$ cat config.mk
export PLATFORM = ihp-sg13g2
export DESIGN_NAME = rom_burst_arbiter_flat
export DESIGN_NICKNAME = d
export VERILOG_FILES = /design/src/rtl/rom_burst_arbiter_pkg.sv /design/src/rtl/rom_burst_arbiter_if.sv /design/src/rtl/rom_burst_arbiter_rr_arb2.sv /design/src/rtl/rom_burst_arbiter.sv /design/src/flat_wrapper.sv
export SDC_FILE = /design/constraint.sdc
export NUM_CORES = 1
export LEC_CHECK = 0
export ABC_CLOCK_PERIOD_IN_PS = 1150
export BUFFER_PORTS_ARGS = -buffer_cell sg13g2_buf_1
export CORE_UTILIZATION = 47
export CTS_CLUSTER_DIAMETER = 50
export DETAILED_ROUTE_END_ITERATION = 16
export GPL_ROUTABILITY_DRIVEN = 0
export GPL_TIMING_DRIVEN = 0
export PLACE_DENSITY_LB_ADDON = 0.08
export SYNTH_ARGS = -nofsm -noshare
export SYNTH_HDL_FRONTEND = slang
export SYNTH_HIERARCHICAL = 1
export SYNTH_SLANG_ARGS = --single-unit
export TNS_END_PERCENT = 1
$ cat constraint.sdc
create_clock -name clk -period 1.15 [get_ports clk]
set_input_delay 0 -clock clk [delete_from_list [all_inputs] [get_ports clk]]
set_output_delay 0 -clock clk [all_outputs]
set_load 0.02 [all_outputs]
$ cat src/rtl/rom_burst_arbiter_pkg.sv
// rom_ctrl_pkg: shared constants and state encoding for the ROM burst arbiter.
//   ADDR_W - ROM address width (matches rom_us add)
//   DATA_W - ROM data width
//   LEN_W  - burst length field width; a burst is len+1 bytes
//   DEPTH  - populated ROM words, only consulted when ROM_ADDR_CHECK_EN is defined
package rom_ctrl_pkg;

  localparam int ADDR_W = 12;
  localparam int DATA_W = 8;
  localparam int LEN_W  = 4;
  localparam int DEPTH  = 256;

  typedef enum logic {
    IDLE = 1'b0,
    READ = 1'b1
  } state_t;

endpackage

$ cat src/rtl/rom_burst_arbiter_if.sv
// rom_burst_arbiter_if: bundles the two requester ports, the rom_us pins and
// the read-return channel of rom_burst_arbiter.
//   req0/addr0/len0 -> gnt0 : port-0 burst request and one-cycle accept pulse
//   req1/addr1/len1 -> gnt1 : port-1 burst request and one-cycle accept pulse
//   rom_add/rom_read_en/rom_chip, rom_dato : rom_us pins (dato is combinational)
//   rd_data/rd_valid/rd_id/rd_last         : returned bytes, tagged by owner
//   busy                                   : arbiter is streaming a burst
//   err (only with ROM_ADDR_CHECK_EN)      : sticky out-of-range address flag
// Modports: slave = the arbiter, master = requesters/consumers/ROM side.
interface rom_burst_arbiter_if;
  import rom_ctrl_pkg::*;

  logic              req0;
  logic [ADDR_W-1:0] addr0;
  logic [LEN_W-1:0]  len0;
  logic              gnt0;
  logic              req1;
  logic [ADDR_W-1:0] addr1;
  logic [LEN_W-1:0]  len1;
  logic              gnt1;
  logic [ADDR_W-1:0] rom_add;
  logic              rom_read_en;
  logic              rom_chip;
  logic [DATA_W-1:0] rom_dato;
  logic [DATA_W-1:0] rd_data;
  logic              rd_valid;
  logic              rd_id;
  logic              rd_last;
  logic              busy;
`ifdef ROM_ADDR_CHECK_EN
  logic              err;
`endif

  modport slave (
    input  req0, addr0, len0, req1, addr1, len1, rom_dato,
    output gnt0, gnt1, rom_add, rom_read_en, rom_chip,
           rd_data, rd_valid, rd_id, rd_last, busy
`ifdef ROM_ADDR_CHECK_EN
    , output err
`endif
  );

  modport master (
    output req0, addr0, len0, req1, addr1, len1, rom_dato,
    input  gnt0, gnt1, rom_add, rom_read_en, rom_chip,
           rd_data, rd_valid, rd_id, rd_last, busy
`ifdef ROM_ADDR_CHECK_EN
    , input err
`endif
  );

endinterface

$ cat src/rtl/rom_burst_arbiter_rr_arb2.sv
// rr_arb2: two-input round-robin arbiter.
//   clk, rst   : clock, asynchronous active-high reset
//   i_req      : request vector {port1, port0}
//   i_advance  : strobe; records the currently granted port as last served
//   o_grant    : one-hot grant (combinational from i_req and last-served)
//   o_last     : last-served flag (1 = port 1 served last)
// After reset port 0 has priority, i.e. port 1 counts as served last.
module rr_arb2 (
  input  logic       clk,
  input  logic       rst,
  input  logic [1:0] i_req,
  input  logic       i_advance,
  output logic [1:0] o_grant,
  output logic       o_last
);

  logic r_last;

  always_ff @(posedge clk or posedge rst) begin
    if (rst) begin
      r_last <= 1'b1;
    end else if (i_advance) begin
      r_last <= o_grant[1];
    end
  end

  always_comb begin
    o_grant = 2'b00;
    case (i_req)
      2'b01:   o_grant = 2'b01;
      2'b10:   o_grant = 2'b10;
      2'b11:   o_grant = r_last ? 2'b01 : 2'b10;
      default: o_grant = 2'b00;
    endcase
  end

  assign o_last = r_last;

endmodule

$ cat src/rtl/rom_burst_arbiter.sv
// rom_burst_arbiter: shares one rom_us between two burst requesters.
//   clk, rst : clock, asynchronous active-high reset (all outputs cleared)
//   bus      : rom_burst_arbiter_if.slave (requests, ROM pins, read return)
// A granted burst reads len+1 sequential bytes starting at addr (wrapping at
// 2^ADDR_W). ROM pins and the return channel are all registered: request seen
// at edge E0 -> gnt and first rom_add in cycle E0+1 -> first rd_valid in E0+2.
// Bursts are separated by at least one IDLE cycle; winners alternate when both
// ports are requesting.
// Optional feature macro: ROM_ADDR_CHECK_EN. When defined, byte addresses at or
// above DEPTH read as 0, keep rom_chip low for that cycle and set sticky err.
module rom_burst_arbiter
  import rom_ctrl_pkg::*;
(
  input logic                clk,
  input logic                rst,
  rom_burst_arbiter_if.slave bus
);

  logic [1:0]        w_req;
  logic [1:0]        w_grant;
  logic              w_last_served;
  logic              w_accept;
  logic              w_burst_end;
  logic [ADDR_W-1:0] w_win_add;
  logic [LEN_W-1:0]  w_win_len;
  logic [ADDR_W-1:0] w_next_add;
  logic [DATA_W-1:0] w_byte;
  logic              w_win_chip;
  logic              w_next_chip;

  state_t            r_state;
  logic [ADDR_W-1:0] r_add;
  logic [LEN_W-1:0]  r_len;
  logic [LEN_W-1:0]  r_cnt;
  logic              r_gnt0;
  logic              r_gnt1;
  logic              r_chip;
  logic              r_rd_en;
  logic [DATA_W-1:0] r_rd_data;
  logic              r_rd_valid;
  logic              r_rd_id;
  logic              r_rd_last;
`ifdef ROM_ADDR_CHECK_EN
  logic              r_err;

  function automatic logic addr_ok(input logic [ADDR_W-1:0] a);
    return int'(a) < DEPTH;
  endfunction
`endif

  assign w_req       = {bus.req1, bus.req0};
  assign w_accept    = (r_state == IDLE) && (|w_req);
  assign w_burst_end = (r_cnt == r_len);
  assign w_win_add   = w_grant[1] ? bus.addr1 : bus.addr0;
  assign w_win_len   = w_grant[1] ? bus.len1  : bus.len0;
  // r_add tracks base+cnt directly; natural ADDR_W overflow gives the wrap.
  assign w_next_add  = r_add + ADDR_W'(1);

`ifdef ROM_ADDR_CHECK_EN
  assign w_byte      = addr_ok(r_add) ? bus.rom_dato : '0;
  assign w_win_chip  = addr_ok(w_win_add);
  assign w_next_chip = addr_ok(w_next_add);
`else
  assign w_byte      = bus.rom_dato;
  assign w_win_chip  = 1'b1;
  assign w_next_chip = 1'b1;
`endif

  // The arbiter records the winner at acceptance, so for the whole burst its
  // last-served flag names the owner; it doubles as the burst id.
  rr_arb2 u_arb (
    .clk       (clk),
    .rst       (rst),
    .i_req     (w_req),
    .i_advance (w_accept),
    .o_grant   (w_grant),
    .o_last    (w_last_served)
  );

  always_ff @(posedge clk or posedge rst) begin
    if (rst) begin
      r_state    <= IDLE;
      r_add      <= '0;
      r_len      <= '0;
      r_cnt      <= '0;
      r_gnt0     <= 1'b0;
      r_gnt1     <= 1'b0;
      r_chip     <= 1'b0;
      r_rd_en    <= 1'b0;
      r_rd_data  <= '0;
      r_rd_valid <= 1'b0;
      r_rd_id    <= 1'b0;
      r_rd_last  <= 1'b0;
`ifdef ROM_ADDR_CHECK_EN
      r_err      <= 1'b0;
`endif
    end else begin
      r_gnt0 <= 1'b0;
      r_gnt1 <= 1'b0;
      case (r_state)
        IDLE: begin
          r_rd_valid <= 1'b0;
          r_rd_last  <= 1'b0;
          if (w_accept) begin
            r_state <= READ;
            r_add   <= w_win_add;
            r_len   <= w_win_len;
            r_cnt   <= '0;
            r_gnt0  <= w_grant[0];
            r_gnt1  <= w_grant[1];
            r_chip  <= w_win_chip;
            r_rd_en <= 1'b1;
          end
        end
        READ: begin
          // Return stage: capture the byte addressed during this cycle.
          r_rd_data  <= w_byte;
          r_rd_valid <= 1'b1;
          r_rd_id    <= w_last_served;
          r_rd_last  <= w_burst_end;
`ifdef ROM_ADDR_CHECK_EN
          if (!addr_ok(r_add)) begin
            r_err <= 1'b1;
          end
`endif
          if (w_burst_end) begin
            r_state <= IDLE;
            r_chip  <= 1'b0;
            r_rd_en <= 1'b0;
          end else begin
            r_cnt  <= r_cnt + LEN_W'(1);
            r_add  <= w_next_add;
            r_chip <= w_next_chip;
          end
        end
        default: r_state <= IDLE;
      endcase
    end
  end

  assign bus.gnt0        = r_gnt0;
  assign bus.gnt1        = r_gnt1;
  assign bus.rom_add     = r_add;
  assign bus.rom_read_en = r_rd_en;
  assign bus.rom_chip    = r_chip;
  assign bus.rd_data     = r_rd_data;
  assign bus.rd_valid    = r_rd_valid;
  assign bus.rd_id       = r_rd_id;
  assign bus.rd_last     = r_rd_last;
  assign bus.busy        = (r_state == READ);
`ifdef ROM_ADDR_CHECK_EN
  assign bus.err         = r_err;
`endif

endmodule

$ cat src/flat_wrapper.sv
// flat-port wrapper written by rule: the top's interface ports become plain ports
module rom_burst_arbiter_flat import rom_ctrl_pkg::*;
  (clk, rst, bus_req0, bus_addr0, bus_len0, bus_req1, bus_addr1, bus_len1, bus_rom_dato, bus_gnt0, bus_gnt1, bus_rom_add, bus_rom_read_en, bus_rom_chip, bus_rd_data, bus_rd_valid, bus_rd_id, bus_rd_last, bus_busy);
  rom_burst_arbiter_if bus_i ();
  input logic clk;
  input logic rst;
  input wire logic [$bits(bus_i.req0)-1:0] bus_req0;
  input wire logic [$bits(bus_i.addr0)-1:0] bus_addr0;
  input wire logic [$bits(bus_i.len0)-1:0] bus_len0;
  input wire logic [$bits(bus_i.req1)-1:0] bus_req1;
  input wire logic [$bits(bus_i.addr1)-1:0] bus_addr1;
  input wire logic [$bits(bus_i.len1)-1:0] bus_len1;
  input wire logic [$bits(bus_i.rom_dato)-1:0] bus_rom_dato;
  output wire logic [$bits(bus_i.gnt0)-1:0] bus_gnt0;
  output wire logic [$bits(bus_i.gnt1)-1:0] bus_gnt1;
  output wire logic [$bits(bus_i.rom_add)-1:0] bus_rom_add;
  output wire logic [$bits(bus_i.rom_read_en)-1:0] bus_rom_read_en;
  output wire logic [$bits(bus_i.rom_chip)-1:0] bus_rom_chip;
  output wire logic [$bits(bus_i.rd_data)-1:0] bus_rd_data;
  output wire logic [$bits(bus_i.rd_valid)-1:0] bus_rd_valid;
  output wire logic [$bits(bus_i.rd_id)-1:0] bus_rd_id;
  output wire logic [$bits(bus_i.rd_last)-1:0] bus_rd_last;
  output wire logic [$bits(bus_i.busy)-1:0] bus_busy;
  assign bus_i.req0 = bus_req0;
  assign bus_i.addr0 = bus_addr0;
  assign bus_i.len0 = bus_len0;
  assign bus_i.req1 = bus_req1;
  assign bus_i.addr1 = bus_addr1;
  assign bus_i.len1 = bus_len1;
  assign bus_i.rom_dato = bus_rom_dato;
  assign bus_gnt0 = bus_i.gnt0;
  assign bus_gnt1 = bus_i.gnt1;
  assign bus_rom_add = bus_i.rom_add;
  assign bus_rom_read_en = bus_i.rom_read_en;
  assign bus_rom_chip = bus_i.rom_chip;
  assign bus_rd_data = bus_i.rd_data;
  assign bus_rd_valid = bus_i.rd_valid;
  assign bus_rd_id = bus_i.rd_id;
  assign bus_rd_last = bus_i.rd_last;
  assign bus_busy = bus_i.busy;
  rom_burst_arbiter u_core (.clk(clk), .rst(rst), .bus(bus_i));
endmodule
==> impl_metrics.yaml, run 1 <==
placement:
  portBuffers: 71
  dp_worst_setup_slack_ns: -0.357
  dp.cells: 318
  dpl.hpwl_um: 6720
status:
  violations: "negative setup slack"
  status: "finished, violations left"
setup_path:
  endpoint_kind: "flip-flop"
  cp_max_fo: 6
  path_class: "reg -> reg"
  cp-start-kind: "flip-flop"
  cp.required_ns: 1.25
  arrival_ns: 1.29
grt:
  grt_use_metal3_pct: 12.6
  grt_use_total_pct: 8.33
  overflow: 0
  antenna_found_initial: 0
  grt_pass1_vias: 2159
  busiest_layer: "Metal2"
  grt_util_metal2_pct: 21.9
  grt_pass1_wl_um: 14500
  grt_max_degree: 9
  grt_use_metal4_pct: 0
synth:
  yosysMostFrequentCell: "dfrbpq_1"
  synth_area_leader_cell: "dfrbpq_1"
  syn-num-nets: 270
  ys.flop_type: "dfrbpq_1"
  ys_top_cells_by_count: "dfrbpq_1 (37), mux2_1 (31), nand3_1 (23)"
  ys_warn_count: 5
  synth.distinct_cells: 25
  synthTopCellsByArea: "dfrbpq_1 (47%), mux2_1 (15%), nand3_1 (5.5%)"
  synth_top_area_share_pct: 47.4
  netlist_area_um2: 3830
  syn_inst: 226
  synth-seq-cells: 37
  syn_area_per_cell_um2: 16.9
  yosysSeqAreaShare_pct: 47.4
timing:
  period_minus_slack_ns: 1.20
  hold_slack_ns: 0.0220
  finalSetupViolCount: 3
  fin_ws_ns: -0.0482
  fin_crit_sh_pct: 104
  worst_pin_slew_ns: 0.268
  fmax_mhz: 835
  skew_ns: 0.00326
  hold_violations: 0
  tns_ns: -0.0609
  slew_headroom_pct: 89.3
  grt_setup_unrepaired: "true"
  slew_violations: 0
  drv_fanout: 0
cts:
  cts_tree: "built"
  cts_buffer_depth: 2
  path_clk_slew_ns: 0.04
  cts_sinks: 37
  cts_buffers: 9
  clock-root-buffer: "buf_4"
  worstSkewPairLatency_ns: 0.22
  htreeDepth: 3
routing:
  drt-total-wl_um: 9120
  dr.pass1.iters: 4
  wl_metal2_um: 4860
  vias_per_cell: 5.79
  drt_iter0_markers: 110
  drcViolationCount: 0
  drtAntennaViolNets: 0
  dr_wl_metal3_um: 3990
  wire_per_inst_um: 25.4
  via_count: 2079
  wl_metal4_um: 268
power:
  leakagePower_nw: 198
  power.share.switching_pct: 30.2
  sequentialPowerShare_pct: 51.9
  combPwrFrac_pct: 36.4
  p_per_area_nw_per_um2: 999
  p_sw_mw: 1.55
  internal_power_mw: 3.58
  power_frac_clock_pct: 11.7
  ir_drop_mv: 8.48
floorplanning:
  initial_core_util_pct: 49.0
  rows: 23
  coreArea_um2: 7800
  die_y_um: 125
  die-area_um2: 15700
  die_w_um: 125
  io_pins: 72
  taps: 0
final_layout:
  drive_gt1_share_pct: 12.0
  area_growth_pct: 34.2
  nNetsFinal: 402
  antenna_cells: 0
  fin_util_pct: 65.8
  finalNonFillerCells: 359
flow_run:
  max_cap_viol_count: 0
worst_hold_path:
  hold_class: "in -> reg"
-- layer usage --
metal,vias up,share of wire [%]
Metal1,1089,-
Metal2,937,53
Metal3,53,44
Metal4,0,2.9
Metal5,-,0
-- cells in the final DEF, fill, tap and decap left out, types with 5 or more instances in the layout --
cell	n
a21oi_1	13
and2_1	11
buf_1	100
buf_2	11
buf_4	14
dfrbpq_1	33
dlygate4sd3_1	13
inv_1	15
mux2_1	31
nand2_1	14
nand3_1	23
nand4_1	5
nor2_1	14
nor3_1	6
o21ai_1	12
or4_1	9
-- final timing paths --
| check | depth (start not counted) | slack, ns | startpoint | end |
|---|---|---|---|---|
| setup / recovery | 8 | -0.05 | u_core/u_arb/o_last | u_core/bus.rom_add[2] |
| hold / removal | 4 | 0.02 | bus_len0[2] | u_core/r_len[2] |
| setup reg to reg | 8 | -0.05 | u_core/u_arb/o_last | u_core/bus.rom_add[2] |
| hold reg to reg | 0 | 0.23 | u_core/bus.busy | u_core/bus.rd_valid |
| max in group asynchronous | 5 | 0.30 | rst | u_core/bus.rom_chip |
| min in group asynchronous | 3 | 0.36 | rst | u_core/u_arb/o_last |
-- power groups by stage --
stage | clock, mW | combinational (mW) | sequential (mW)
final | 0.602 | 1.87 | 2.66
after global routing | 0.667 | 2.04 | 2.70
after CTS | 0.612 | 1.82 | 2.65
after detailed placement | 0 | 1.60 | 2.67
after global placement | 0 | 1.49 | 2.68
after floorplan | 0 | 0.907 | 2.82
-- final cells by class --
cell class	count	area [um2]
repair buffers	121	1110
fillers	403	2670
clock buffers	9	131
multi-input cells	164	1850
clock inverters	3	16.3
inverters	12	65.3
plain buffers	13	140
flip-flops and latches	37	1820
-- state kept, by name (all words and copies together), names as in the netlist --
| signal | count |
|---|---|
| u_core/bus.gnt1 | 1 |
| u_core/bus.gnt0 | 1 |
| u_core/u_arb/o_last | 1 |
| u_core/bus.rd_id | 1 |
| u_core/bus.rom_read_en | 1 |
| u_core/bus.rom_add | 12 |
| u_core/bus.rd_last | 1 |
| u_core/bus.rd_valid | 1 |
| u_core/bus.rom_chip | 1 |
| u_core/r_len | 4 |
| u_core/r_cnt | 4 |
| u_core/bus.rd_data | 8 |
| u_core/bus.busy | 1 |
-- timing repair --
action	CTS	global route
setup buffers	19	0
resized for setup	22	12
pin swaps	6	4
hold endpoints to repair	13	0
setup endpoints to repair	22	20
hold buffers	13	0
-- logic make-up (layout without fill, tap and decap cells) --
family | count (synthesis) | in the layout | share of synthesized area, %
and+or+nand+nor | 96 | 96 | 23.4
DFF | 37 | 37 | 47.4
AOI/OAI and AO/OA | 32 | 32 | 8.06
muxes | 32 | 32 | 15.2
buffers and inverters | 25 | 158 | 4.46
xor gates and xnor gates | 4 | 4 | 1.52
-- per-stage QoR --
stage	instance area (um2)	total power, mW
floorplan	3830	3.73
global placement	4340	4.17
detailed placement	4500	4.27
CTS	5120	5.09
global route	5130	5.42
finish	5130	5.13
-- worst max-delay path, stage by stage (launching register included) --
cell	delay, ns
dfrbpq_1	0.19
nand2b_1	0.08
and2_2	0.14
buf_8	0.09
buf_16	0.07
mux2_1	0.16
mux2_2	0.13
a22oi_1	0.11
nand3_1	0.10
Power figures use the tool's default switching activity.
==> inputs of run 2 (changes only) <==
--- a/constraint.sdc
+++ b/constraint.sdc
@@ -3,2 +3,2 @@
 set_output_delay 0 -clock clk [all_outputs]
-set_load 0.02 [all_outputs]
+set_load 0.1 [all_outputs]
==> impl_metrics.yaml, run 2 (synthesized netlist as in run 1, its figures left out) <==
timing:
  slew_headroom_pct: 82.5
  finalSetupViolCount: 3
  slew_violations: 0
  drv_fanout: 0
  grt_setup_unrepaired: "true"
  tns_ns: -0.0122
  skew_ns: 0.00962
  worst_pin_slew_ns: 0.438
  period_minus_slack_ns: 1.16
  hold_violations: 0
  fin_crit_sh_pct: 101
  fmax_mhz: 865
  fin_ws_ns: -0.00583
grt:
  overflow: 0
  antenna_found_initial: 0
  grt_use_total_pct: 7.96
  grt_pass1_vias: 2158
  grt_max_degree: 9
  grt_pass1_wl_um: 13800
routing:
  wl_metal2_um: 4560
  drtAntennaViolNets: 0
  wl_metal4_um: 203
  dr.pass1.iters: 4
  drcViolationCount: 0
  drt-total-wl_um: 8760
  drt_iter0_markers: 126
  vias_per_cell: 5.88
  wire_per_inst_um: 24.9
  dr_wl_metal3_um: 4000
  via_count: 2068
cts:
  cts_buffer_depth: 2
  clock-root-buffer: "buf_4"
  cts_sinks: 37
  worstSkewPairLatency_ns: 0.23
  cts_buffers: 9
  htreeDepth: 3
  cts_tree: "built"
  path_clk_slew_ns: 0.04
setup_path:
  cp_max_fo: 8
  rrSetupSlack_ns: -0.006
  arrival_ns: 1.26
  cp-start-kind: "flip-flop"
  r2r_end: "u_core/bus.rom_add[2]"
  ff2ff_path_depth: 8
  endpoint_kind: "flip-flop"
  max_stage_delay_ns: 0.18
  slowest_stage: "dfrbpq_1"
  path_cells: "nand2b_1 -> and2_2 -> buf_8 -> buf_16 -> mux2_1 -> mux2_2 -> a22oi_1 -> nand3_1"
  reg2reg_from: "u_core/u_arb/o_last"
  crit_family: "simple AND/OR/NAND/NOR gates"
  cp.required_ns: 1.25
  path_class: "reg -> reg"
  cp_num_buf_inv: 2
flow_run:
  max_cap_viol_count: 0
power:
  power.share.switching_pct: 41.1
  p_sw_mw: 2.50
  finalPower_mw: 6.10
  internal_power_mw: 3.59
  power_frac_clock_pct: 10.7
  combPwrFrac_pct: 45.3
  ir_drop_mv: 13.8
  leakagePower_nw: 201
  p_per_area_nw_per_um2: 1200
  sequentialPowerShare_pct: 44.0
final_layout:
  largest_reg_flops: 12
  layout.cells.most_common: "buf_1"
  final_cell_area_um2: 5070
  area_growth_pct: 32.5
  final_cell_mix: "buf_1 (99), mux2_1 (31), dfrbpq_1 (26)"
  antenna_cells: 0
  nNetsFinal: 391
  drive_gt1_share_pct: 12.2
  finalNonFillerCells: 352
  fill_cells: 409
placement:
  dpl.hpwl_um: 6620
  place_area_um2: 4500
  dp.cells: 317
  dp_worst_setup_slack_ns: -0.374
  portBuffers: 71
status:
  status: "finished, violations left"
  violations: "negative setup slack"
floorplanning:
  coreArea_um2: 7800
  initial_core_util_pct: 49.0
  taps: 0
  die_y_um: 125
  die-area_um2: 15700
  die_w_um: 125
  rows: 23
  io_pins: 72
worst_hold_path:
  holdPathEnd: "u_core/r_len[0]"
  hold_depth: 4
  hold_start: "bus_len0[0]"
  hold_class: "in -> reg"
## run 2: timing repair
| item | CTS | global route |
|---|---|---|
| gates cloned | 0 | 0 |
| setup buffers | 5 | 1 |
| endpoints found under the setup margin | 23 | 21 |
| hold endpoints to repair | 13 | 0 |
| resized for setup | 22 | 7 |
| hold buffers | 13 | 0 |
| pin swaps | 5 | 1 |
## run 2: routing by layer
| layer | vias to the layer above | share of wire, % | track usage [%] |
|---|---|---|---|
| Metal1 | 1077 | - | - |
| Metal2 | 953 | 52 | 20.1 |
| Metal3 | 38 | 46 | 12.6 |
| Metal4 | 0 | 2.3 | 0.0913 |
| Metal5 | - | 0 | 0 |
## run 2: final cells by class
cell class              instances  area (um2)  share of cell area (%)
inverters                      12        65.3                    1.29
flip-flops and latches         37        1830                    36.1
clock buffers                  13         160                    3.15
clock inverters                 3        16.3                   0.322
plain buffers                  13         138                    2.72
multi-input cells             164        1850                    36.5
repair buffers                110        1010                    19.9
## run 2: worst max path at each step
| stage | from | endpoint | depth (start not counted) |
|---|---|---|---|
| 4_1_cts | u_core/u_arb/o_last | u_core/bus.rom_add[2] | 8 |
| 3_5_place_dp | u_core/u_arb/o_last | u_core/bus.rom_add[2] | 8 |
| 6_report | u_core/u_arb/o_last | u_core/bus.rom_add[2] | 8 |
| 5_1_grt | u_core/u_arb/o_last | u_core/bus.rom_add[2] | 8 |
| 3_3_place_gp | u_core/u_arb/o_last | u_core/bus.rom_add[2] | 7 |
| 2_1_floorplan | u_core/bus.rom_add[4] | u_core/bus.rom_add[11] | 4 |
## run 2: worst min-delay path, stage by stage
cell	delay, ns
buf_1	0.05
nor2b_1	0.06
a21oi_1	0.04
a21oi_1	0.06
## run 2: power groups by stage
| stage | clock network, mW | registers, mW | logic [mW] |
|---|---|---|---|
| after detailed placement | 0 | 2.69 | 2.57 |
| final | 0.654 | 2.68 | 2.76 |
| after global routing | 0.726 | 2.73 | 2.95 |
| after CTS | 0.668 | 2.68 | 2.75 |
| after global placement | 0 | 2.70 | 2.47 |
| after floorplan | 0 | 3.83 | 0.909 |
## run 2: per-stage QoR
stage	util, %	hold slack, ns
floorplan	-	0.119
CTS	64.6	0.0120
finish	65.0	0.0220
detailed placement	57.7	0.193
global route	65.0	0.0306
global placement	55.8	0.191
==> inputs of run 3 (changes only) <==
Settings changed: CTS_BUF_LIST set to sg13g2_buf_16.
==> impl_metrics.yaml, run 3 (synthesized netlist as in run 1, its figures left out) <==
power:
  ir_drop_mv: 14.7
  finalPower_mw: 7.03
  leakagePower_nw: 202
  p_per_area_nw_per_um2: 1370
timing:
  skew_ns: 0.00501
  slew_headroom_pct: 82.7
  drv_fanout: 0
  grt_setup_unrepaired: "true"
  fmax_mhz: 843
  period_minus_slack_ns: 1.19
  hold_violations: 0
  finalSetupViolCount: 3
  slew_violations: 0
  worst_pin_slew_ns: 0.433
  fin_crit_sh_pct: 103
  hold_slack_ns: 0.0268
  fin_ws_ns: -0.0356
cts:
  cts_tree: "built"
  worstSkewPairLatency_ns: 0.16
  path_clk_slew_ns: 0.02
  cts_buffer_depth: 2
  clock-root-buffer: "buf_16"
  cts_buffers: 9
  htreeDepth: 3
  postCtsHoldBufs: 0
  cts_sinks: 37
final_layout:
  final_cell_area_um2: 5140
  seq_area_um2: 1830
  final_cell_mix: "buf_1 (97), mux2_1 (31), dfrbpq_1 (26)"
  drive_gt1_share_pct: 12.6
  finalNonFillerCells: 341
  multiInputGateArea_um2: 1850
  largest_reg_flops: 12
  antenna_cells: 0
  layout.cells.most_common: "buf_1"
  area_growth_pct: 34.3
  fin_util_pct: 65.8
  nNetsFinal: 380
  fill_cells: 398
floorplanning:
  die_y_um: 125
  io_pins: 72
  rows: 23
  die-area_um2: 15700
  die_w_um: 125
  initial_core_util_pct: 49.0
  taps: 0
  coreArea_um2: 7800
worst_hold_path:
  hold_depth: 2
  hold_start: "bus_rom_dato[0]"
  holdPathEnd: "u_core/bus.rd_data[0]"
  hold_class: "in -> reg"
setup_path:
  rrSetupSlack_ns: -0.04
  path_class: "reg -> reg"
  cp_max_fo: 8
  reg2reg_from: "u_core/u_arb/o_last"
  r2r_end: "u_core/bus.rom_add[7]"
  cp-start-kind: "flip-flop"
  cp.required_ns: 1.17
  ff2ff_path_depth: 8
  arrival_ns: 1.21
  endpoint_kind: "flip-flop"
grt:
  overflow: 0
  grt_pass1_vias: 2105
  grt_use_total_pct: 7.91
  grt_max_degree: 9
  grt_pass1_wl_um: 13600
  antenna_found_initial: 0
routing:
  drt-total-wl_um: 8530
  wire_per_inst_um: 25.0
  dr.pass1.iters: 6
  drtAntennaViolNets: 0
  vias_per_cell: 5.87
  drt_iter0_markers: 129
  drcViolationCount: 0
  via_count: 2000
placement:
  dpl.hpwl_um: 6620
  place_area_um2: 4500
  portBuffers: 71
  dp.cells: 317
status:
  violations: "negative setup slack"
  status: "finished, violations left"
flow_run:
  max_cap_viol_count: 0
[run 3: cell type report]
| type | instances | share of cell area [%] |
|---|---|---|
| Clock inverter | 7 | 0.742 |
| Buffer | 13 | 2.68 |
| Sequential cell | 37 | 35.7 |
| Inverter | 12 | 1.27 |
| Multi-Input combinational cell | 164 | 36.0 |
| Clock buffer | 9 | 7.94 |
| Timing Repair Buffer | 99 | 15.7 |
[run 3: worst max-delay path, cell delays in order (launching register included)]
cell      delay (ns)
dfrbpq_1        0.18
nand2b_1        0.08
and2_2          0.14
buf_8           0.09
buf_16          0.07
mux2_1          0.16
mux2_1          0.13
a22oi_1         0.09
nand3_1         0.10
[run 3: metal layers]
layer   routed length, um  GRT usage [%]  share of wire, %  vias to the layer above
Metal1                  -              -                 -                     1054
Metal2               4400           19.7                52                      908
Metal3               3930           12.7                46                       38
Metal4                202          0.152               2.4                        0
Metal5                  0              0                 0                        -
[run 3: how the worst max path moves through the flow]
stage,startpoint,to
finish,u_core/u_arb/o_last,u_core/bus.rom_add[7]
global route,u_core/u_arb/o_last,u_core/bus.rom_add[7]
CTS,u_core/u_arb/o_last,u_core/bus.rom_add[2]
detailed placement,u_core/u_arb/o_last,u_core/bus.rom_add[2]
global placement,u_core/u_arb/o_last,u_core/bus.rom_add[2]
floorplan,u_core/bus.rom_add[4],u_core/bus.rom_add[11]
[run 3: timing repair]
item,CTS,global route
setup buffers,5,3
endpoints found under the setup margin,23,24
pin swaps,6,4
gates resized for setup,20,8
[run 3: stage by stage]
stage | setup TNS (ns) | setup WS (ns)
after global routing | -0.831 | -0.110
after global placement | -2.64 | -0.256
after floorplan | -0.233 | -0.0604
after CTS | -0.0326 | -0.0216
after detailed placement | -4.11 | -0.374
final | -0.0588 | -0.0356
[run 3: power by group]
part	total [mW]	switching (mW)	internal, mW
registers	2.69	0.261	2.43
logic	2.73	1.91	0.814
clock network	1.61	0.462	1.15
